**config.mk**
```make
export PLATFORM = ihp-sg13g2
export DESIGN_NAME = ex_pipe
export DESIGN_NICKNAME = d
export VERILOG_FILES = /design/src/rtl/ex_pipe.sv
export SDC_FILE = /design/constraint.sdc
export NUM_CORES = 2
export LEC_CHECK = 0
export BUFFER_PORTS_ARGS = -buffer_cell sg13g2_buf_2
export CORE_MARGIN = 22
export CORE_UTILIZATION = 55
export DETAILED_ROUTE_END_ITERATION = 10
export PLACE_DENSITY = 0.71
export SYNTH_ARGS = -nofsm -noshare
export SYNTH_HDL_FRONTEND = slang
export SYNTH_SLANG_ARGS = --single-unit
```
**constraint.sdc**
```tcl
create_clock -name clk -period 4.15 [get_ports clk]
set_input_delay 0.2075 -clock clk [delete_from_list [all_inputs] [get_ports clk]]
set_output_delay 0.2075 -clock clk [all_outputs]
set_load 0.03 [all_outputs]
```
**src/rtl/ex_pipe.sv**
```systemverilog
// ex_pipe: multi-lane fixed-point e^x for the softmax path.
// Three registered stages per lane:
//   S1  optional saturating bias subtract, n = round(x / ln2)
//   S2  r = x - n*ln2, e_r = 1 + r + r^2/2
//   S3  scale e_r by 2^n, clamp to [0, 2^(DATA_W-1)-1]
//
// Handshake: a beat moves across any boundary on valid && ready. Stage k
// loads when stage k+1 is empty or advancing this cycle, so a full pipe
// streams one beat per cycle with no bubbles. in_ready is combinational
// from the stage valids and out_ready. A stalled stage holds data and tag.
module ex_pipe #(
  parameter int LANES  = 4,
  parameter int DATA_W = 8,
  parameter int FRAC_W = 6,
  parameter int TAG_W  = 4
) (
  input  logic                    clk,
  input  logic                    rst_n,
  input  logic                    in_valid,
  output logic                    in_ready,
  input  logic [LANES*DATA_W-1:0] in_data,
  input  logic [DATA_W-1:0]       in_bias,
  input  logic                    in_sub_en,
  input  logic [TAG_W-1:0]        in_tag,
  output logic                    out_valid,
  input  logic                    out_ready,
  output logic [LANES*DATA_W-1:0] out_data,
  output logic [TAG_W-1:0]        out_tag,
  output logic [LANES-1:0]        out_sat
);

  // Working widths: p holds x*INV_LN2, r is the reduced argument,
  // e_r carries the full r^2 term, s holds e_r shifted up by n.
  localparam int P_W  = 2*DATA_W + 2;
  localparam int N_W  = DATA_W;
  localparam int R_W  = DATA_W + 2;
  localparam int ER_W = 2*R_W;
  localparam int S_W  = ER_W + DATA_W;

  // Rounded fixed-point constants, computed in integer arithmetic.
  localparam longint SCALE     = longint'(1) << FRAC_W;
  localparam longint INV_LN2_L = (64'sd14426950 * SCALE + 64'sd5000000) / 64'sd10000000;
  localparam longint LN2_L     = (64'sd6931472 * SCALE + 64'sd5000000) / 64'sd10000000;

  localparam logic signed [P_W-1:0]    INV_LN2 = P_W'(INV_LN2_L);
  localparam logic signed [R_W-1:0]    LN2     = R_W'(LN2_L);
  localparam logic        [P_W-1:0]    P_HALF  = P_W'(1) << (2*FRAC_W - 1);
  localparam logic signed [ER_W-1:0]   ONE     = ER_W'(1) << FRAC_W;
  localparam logic signed [DATA_W-1:0] X_MAX   = {1'b0, {(DATA_W-1){1'b1}}};
  localparam logic signed [DATA_W-1:0] X_MIN   = {1'b1, {(DATA_W-1){1'b0}}};
  localparam logic signed [S_W-1:0]    S_MAX   = {{(S_W-DATA_W+1){1'b0}}, {(DATA_W-1){1'b1}}};
  localparam logic signed [N_W-1:0]    N_HI    = N_W'(DATA_W);
  localparam logic signed [N_W-1:0]    N_LO    = N_W'(-(DATA_W + 2));

  // Pipeline control
  logic v1, v2, v3;
  logic adv1, adv2, adv3;

  assign adv3      = out_ready || !v3;
  assign adv2      = !v2 || adv3;
  assign adv1      = !v1 || adv2;
  assign in_ready  = adv1;
  assign out_valid = v3;

  // Per-lane combinational results feeding each stage register
  logic signed [DATA_W-1:0] x_c   [LANES];
  logic signed [N_W-1:0]    n_c   [LANES];
  logic signed [ER_W-1:0]   er_c  [LANES];
  logic        [DATA_W-1:0] res_c [LANES];
  logic                     sat_c [LANES];

  // Stage registers
  logic signed [DATA_W-1:0] x1  [LANES];
  logic signed [N_W-1:0]    n1  [LANES];
  logic signed [ER_W-1:0]   er2 [LANES];
  logic signed [N_W-1:0]    n2  [LANES];
  logic [TAG_W-1:0]         tag1, tag2;

  for (genvar l = 0; l < LANES; l++) begin : g_lane
    logic signed [DATA_W-1:0] lane_x;
    logic signed [DATA_W:0]   diff;
    logic signed [DATA_W-1:0] x_sel;
    logic signed [P_W-1:0]    p;
    logic        [P_W-1:0]    p_mag;
    logic        [N_W-1:0]    q;
    logic signed [R_W-1:0]    r;
    logic signed [ER_W-1:0]   rr;
    logic signed [S_W-1:0]    er_ext;
    logic signed [S_W-1:0]    s;
    logic        [N_W-1:0]    sh;

    // S1: saturating bias subtract, then n = round-half-away(x * INV_LN2 / 2^2F)
    always_comb begin
      lane_x = in_data[l*DATA_W +: DATA_W];
      diff   = {lane_x[DATA_W-1], lane_x} - {in_bias[DATA_W-1], in_bias};
      x_sel  = lane_x;
      if (in_sub_en) begin
        if (diff[DATA_W] != diff[DATA_W-1]) begin
          x_sel = diff[DATA_W] ? X_MIN : X_MAX;
        end else begin
          x_sel = diff[DATA_W-1:0];
        end
      end
      p      = P_W'(x_sel) * INV_LN2;
      p_mag  = p[P_W-1] ? -p : p;
      q      = N_W'((p_mag + P_HALF) >> (2*FRAC_W));
      x_c[l] = x_sel;
      n_c[l] = p[P_W-1] ? -$signed(q) : $signed(q);
    end

    // S2: reduced argument and second-order polynomial for e^r
    always_comb begin
      r       = R_W'(x1[l]) - R_W'(n1[l]) * LN2;
      rr      = ER_W'(r) * ER_W'(r);
      er_c[l] = ONE + ER_W'(r) + (rr >>> (FRAC_W + 1));
    end

    // S3: scale by 2^n and clamp into the unsigned output range
    always_comb begin
      er_ext = S_W'(er2[l]);
      sh     = n2[l][N_W-1] ? N_W'(-n2[l]) : N_W'(n2[l]);
      s      = n2[l][N_W-1] ? (er_ext >>> sh) : (er_ext <<< sh);
      res_c[l] = s[DATA_W-1:0];
      sat_c[l] = 1'b0;
      if (n2[l] >= N_HI) begin
        res_c[l] = X_MAX;
        sat_c[l] = 1'b1;
      end else if (n2[l] <= N_LO) begin
        res_c[l] = '0;
      end else if (s[S_W-1]) begin
        res_c[l] = '0;
      end else if (s > S_MAX) begin
        res_c[l] = X_MAX;
        sat_c[l] = 1'b1;
      end
    end
  end

  // Stage valids, data and tags; each stage loads only when it may advance
  always_ff @(posedge clk or negedge rst_n) begin
    if (!rst_n) begin
      v1       <= 1'b0;
      v2       <= 1'b0;
      v3       <= 1'b0;
      tag1     <= '0;
      tag2     <= '0;
      out_tag  <= '0;
      out_data <= '0;
      out_sat  <= '0;
      for (int i = 0; i < LANES; i++) begin
        x1[i]  <= '0;
        n1[i]  <= '0;
        er2[i] <= '0;
        n2[i]  <= '0;
      end
    end else begin
      if (adv1) v1 <= in_valid;
      if (adv2) v2 <= v1;
      if (adv3) v3 <= v2;

      if (adv1 && in_valid) begin
        tag1 <= in_tag;
        for (int i = 0; i < LANES; i++) begin
          x1[i] <= x_c[i];
          n1[i] <= n_c[i];
        end
      end

      if (adv2 && v1) begin
        tag2 <= tag1;
        for (int i = 0; i < LANES; i++) begin
          er2[i] <= er_c[i];
          n2[i]  <= n1[i];
        end
      end

      if (adv3 && v2) begin
        out_tag <= tag2;
        for (int i = 0; i < LANES; i++) begin
          out_data[i*DATA_W +: DATA_W] <= res_c[i];
          out_sat[i]                   <= sat_c[i];
        end
      end
    end
  end

endmodule

```
# Word-level counts from Yosys, hierarchy flattened
# Cells that the tools add are included.
# op_classes
add_sub_neg,32
n_mul,12
order_cmp,12
eq_ne,4
shifts,8
muxes,60
n_reduce_logical,9
# ops
cell,count
2-to-1 mux 8 bit,36
greater-than comparator 28 x 8 -> 1 bit (second input constant),4
2-to-1 mux 28 bit,4
<<< shifter 14 x 8 -> 28 bit,4
>>> shifter 14 x 8 -> 28 bit,4
multiplier 10 x 10 -> 20 bit,4
adder 18 x 12 -> 18 bit (second input constant),4
2-to-1 mux 18 bit,4
negator 16 -> 18 bit,4
adder 11 x 13 -> 14 bit,4
multiplier 8 x 6 -> 14 bit (second input constant),4
adder 8 x 10 -> 11 bit (first input constant),4
subtractor 8 x 10 -> 10 bit,4
subtractor 8 x 8 -> 9 bit,4
greater-or-equal comparator 8 x 5 -> 1 bit (second input constant),4
<= comparator 8 x 5 -> 1 bit (second input constant),4
multiplier 8 x 5 -> 8 bit (second input constant),4
negator 6 -> 8 bit,4
negator 8 bit,4
2-to-1 mux 1 bit,16
inequality test 1 bit,4
logical AND 1 bit,3
logical NOT 1 bit,3
logical OR 1 bit,3
# totals
regBits,203
input_bits,49
output_inout_bits,42
word_cells,161

# Logic depth before layout (Yosys ltp)
# logic_depth
ltp_word,10
ltp_mapped,38
mapped_depth_nobuf,24

# Worst setup path after synthesis
# No wires, ideal clock.
# synth_path
path_kind,register -> register
startpoint,register n1[9] (netlist bit)
endpoint,register er2[29] (netlist bit)
setup_time_ns,0.119
t_arrival_ns,3.865
t_required_ns,4.031
slack_ns,0.166
path_stages_with_launch,35
path_buffers,10
period_less_slack_ns,3.984
path_cell_list,dfrbpq_1 buf_8 buf_8 nor2b_1 buf_4 mux2_1 buf_1 mux2_1 a221oi_1 nand3_1 buf_4 a221oi_1 buf_4 or2_1 buf_4 a21o_2 a221oi_1 a221oi_1 nand2_1 buf_8 nand4_1 nand4_1 buf_8 o21ai_1 a22oi_1 o21ai_1 a21o_2 a21oi_2 or2_1 buf_4 xnor2_1 xnor2_1 a21o_1 a221oi_1 mux2_1
# synth_via
elab_chain_len,4
elab_cells_between_ends,5
cone_classes,add/sub (3); mul (2)
# synth_lines
item,line,text
start: declaration,74,logic signed [N_W-1:0] n1 [LANES];
start signal: indexed assignment,165,n1[i] <= n_c[i];
multiplier 8 x 5 -> 8 bit *,113,r = R_W'(x1[l]) - R_W'(n1[l]) * LN2;
subtractor 8 x 10 -> 10 bit *,113,
multiplier 10 x 10 -> 20 bit / adder 8 x 10 -> 11 bit (equally long branches),"114, 115",
adder 11 x 13 -> 14 bit *,115,er_c[l] = ONE + ER_W'(r) + (rr >>> (FRAC_W + 1));
end signal: indexed assignment,172,er2[i] <= er_c[i];
end: declaration,75,logic signed [ER_W-1:0] er2 [LANES];
# Mark *: on every way between the ends. The rest lies on a longest branch, timed or not.
# A chain may end at the register's enable or synchronous reset.

# Worst setup path in the final report
# layout_path
startpoint,register n1[8] (netlist bit)
endpoint,register er2[29] (netlist bit)
# Same word-level chain as after synthesis.

==> impl_metrics.ini <==
[yosys]
syn_area_um2 = 68500
ys_types = 41
synth_seq_area_share = 0.108
ys_warn_count = 1
synth_top_area_share = 0.108
yosys_register_bits = 151
yosys-top-cells-area = dfrbpq_1 (11%), o21ai_1 (9.1%), xnor2_1 (9.0%)
synth_flop_cell = dfrbpq_1
synth_top_area_cell = dfrbpq_1
synth.most_common_cell = o21ai_1
synth_common_cells = o21ai_1 (684), nand2_1 (669), buf_1 (578), nor2_1 (562), a21oi_1 (461)
syn_area_per_cell_um2 = 11.0
synth_cells = 6240

[run_status]
violations = max-fanout violations, negative setup slack
status = finished with violations

[die]
start_util = 0.553
dieArea_um2 = 158000
die_w_um = 397
die_y_um = 397
num_rows = 93
well_tap_count = 0
core-area_um2 = 124000
pin_count = 91

[route]
wl_per_cell_um = 24.8
via_per_inst = 6.79
drt_iter0_markers = 3640
ant_nets = 0
vias = 46200
firstDrtPassIters = 5
drcViolationCount = 0
wirelength_mm = 169

[setup_path]
crit_top_cell = buf_2
cp_num_buf_inv = 9
rr_endpoint = er2[29]$_DFFE_PN0P_
start_kind = flip-flop
slowest_delay_ns = 0.24
r2r_cells = 32
crit_fanout = 8
path_class = reg2reg
cp.required_ns = 4.34
end_kind = flip-flop
crit_slowest_cell = a221oi_1
crit_family = compound AO/OA/AOI/OAI gates
cp.arrival_ns = 4.44
regToRegSetupSlack_ns = -0.10
r2r-start = n1[8]$_DFFE_PN0P_

[timing]
fin_ws_ns = -0.102
slew_violations = 0
hold_viol = 0
period_needed_ns = 4.25
max_freq_mhz = 235
fin_worst_skew_ns = 0.0183
fanout_violations = 1
worst_pin_slew_ns = 0.578
fin_setup_tns_ns = -0.208
finalCritPeriodShare = 1.02
maxSlewHeadroom = 0.769
rsz0062_at_grt = yes
setup_viol = 4

[place]
hpwlAfterDp_mm = 131
portBuffers = 86
placement.cell_area_um2 = 67800
gp_congestion = 0.543
place_ws_ns = -0.214

[cells_and_area]
layout-drive-gt1-share = 0.103
nets = 6843
stdcell_area_um2 = 75000
fillers = 7071
antenna_cells = 0
syn2layout_area_growth_pct = 9.42

[global_routing]
grt_pass1_vias = 41600
grt_use_total = 0.127
grt_overflow = 0
grt_pass1_wl_mm = 255
grt_max_degree = 17
antenna_found_initial = 1

[worst_hold_path]
hold_path_depth = 2
worstHoldPathType = in2reg
hold_end = v1$_DFFE_PN0P_
min_from = in_valid

[clocking]
root_buffer = buf_16
clock_latency_ns = 0.31
htreeDepth = 5
cts_buffer_depth = 3
cts_hold_buf = 0
clkTransAtPathRegs_ns = 0.02
cts_buffers = 49
cts_tree = done
cts.sinks = 151

[run]
timing.max_cap.violations = 0
## layout make-up
cell class / count / area [um2] / area share
tie cells: 4 / 29.0 / 0.000387
inverters: 176 / 971 / 0.0129
clock buffers: 49 / 2220 / 0.0296
multi-input cells: 4976 / 52300 / 0.697
clock inverters: 9 / 49.0 / 0.000653
flip-flops and latches: 151 / 7430 / 0.0991
repair buffers: 1436 / 12000 / 0.160
## layout by cell type, fill, tap and decap left out, types with 52 or more instances in the layout
cell and instances:
dfrbpq_1 133, mux2_1 156, nand2_1 633, nor2_1 539
a21o_1 152, nand3_1 218, or2_1 78, inv_1 178
xnor2_1 425, o21ai_1 684, xor2_1 118, a21oi_2 52
nand4_1 108, nor2b_1 83, a21oi_1 419, buf_16 53
a22oi_1 211, buf_2 299, nor4_1 60, and2_1 150
a221oi_1 193, nor3_1 162, nand2b_1 132, buf_1 1051
## timing repair
item | in CTS | in global routing
setup buffers | 58 | 344
setup endpoints to repair | 14 | 22
cloned | 0 | 0
gates resized for setup | 39 | 374
pin swaps | 51 | 394
## registers in the layout (all words and copies together) (netlist names)
name       count
out_data      28
out_tag        4
tag2           4
x1            32
n2            12
out_sat        4
v2             1
n1            12
out_valid      1
tag1           4
er2           48
v1             1
## logic make-up (layout without fill, tap and decap cells)
group / count (synthesis) / after routing / synth area share
AND/OR/NAND/NOR: 2529 / 2529 / 0.324
flip-flops: 151 / 151 / 0.108
XOR/XNOR: 543 / 543 / 0.115
multiplexers: 182 / 182 / 0.0537
buffers and inverters: 1112 / 1670 / 0.141
other: 1 / 4 / 0.000106
AO/OA/AOI/OAI: 1722 / 1722 / 0.258
## per-layer routing
| metal | wire length (um) | GRT usage | part of all wire |
|---|---|---|---|
| Metal2 | 80600 | 0.306 | 0.48 |
| Metal3 | 73600 | 0.207 | 0.44 |
| Metal4 | 14200 | 0.00469 | 0.084 |
| Metal5 | 328 | 0.000449 | 0.0019 |
## how the worst max path moves through the flow
stage          cells past startpoint  slack [ns]          startpoint                  end
6_report                          32       -0.10   n1[8]$_DFFE_PN0P_  er2[29]$_DFFE_PN0P_
5_1_grt                           32       -0.36   n1[8]$_DFFE_PN0P_  er2[29]$_DFFE_PN0P_
4_1_cts                           29       0.003   n1[6]$_DFFE_PN0P_   er2[9]$_DFFE_PN0P_
3_5_place_dp                      30       -0.21  n1[14]$_DFFE_PN0P_  er2[29]$_DFFE_PN0P_
3_3_place_gp                      26       -0.12  n1[30]$_DFFE_PN0P_  er2[68]$_DFFE_PN0P_
2_1_floorplan                     34        0.17   n1[9]$_DFFE_PN0P_  er2[29]$_DFFE_PN0P_
## through the flow
stage | instances | hold slack (ns) | util
5_1_grt | 6801 | 0.0452 | 0.605
6_report | 6801 | 0.0868 | 0.605
3_3_place_gp | 6345 | 0.280 | 0.547
2_1_floorplan | 6243 | 0.265 | -
4_1_cts | 6461 | 0.0314 | 0.570
3_5_place_dp | 6345 | 0.277 | 0.547
Power is not shown: default switching activity piles up to over one toggle a cycle in this logic, so the estimate is an artifact.
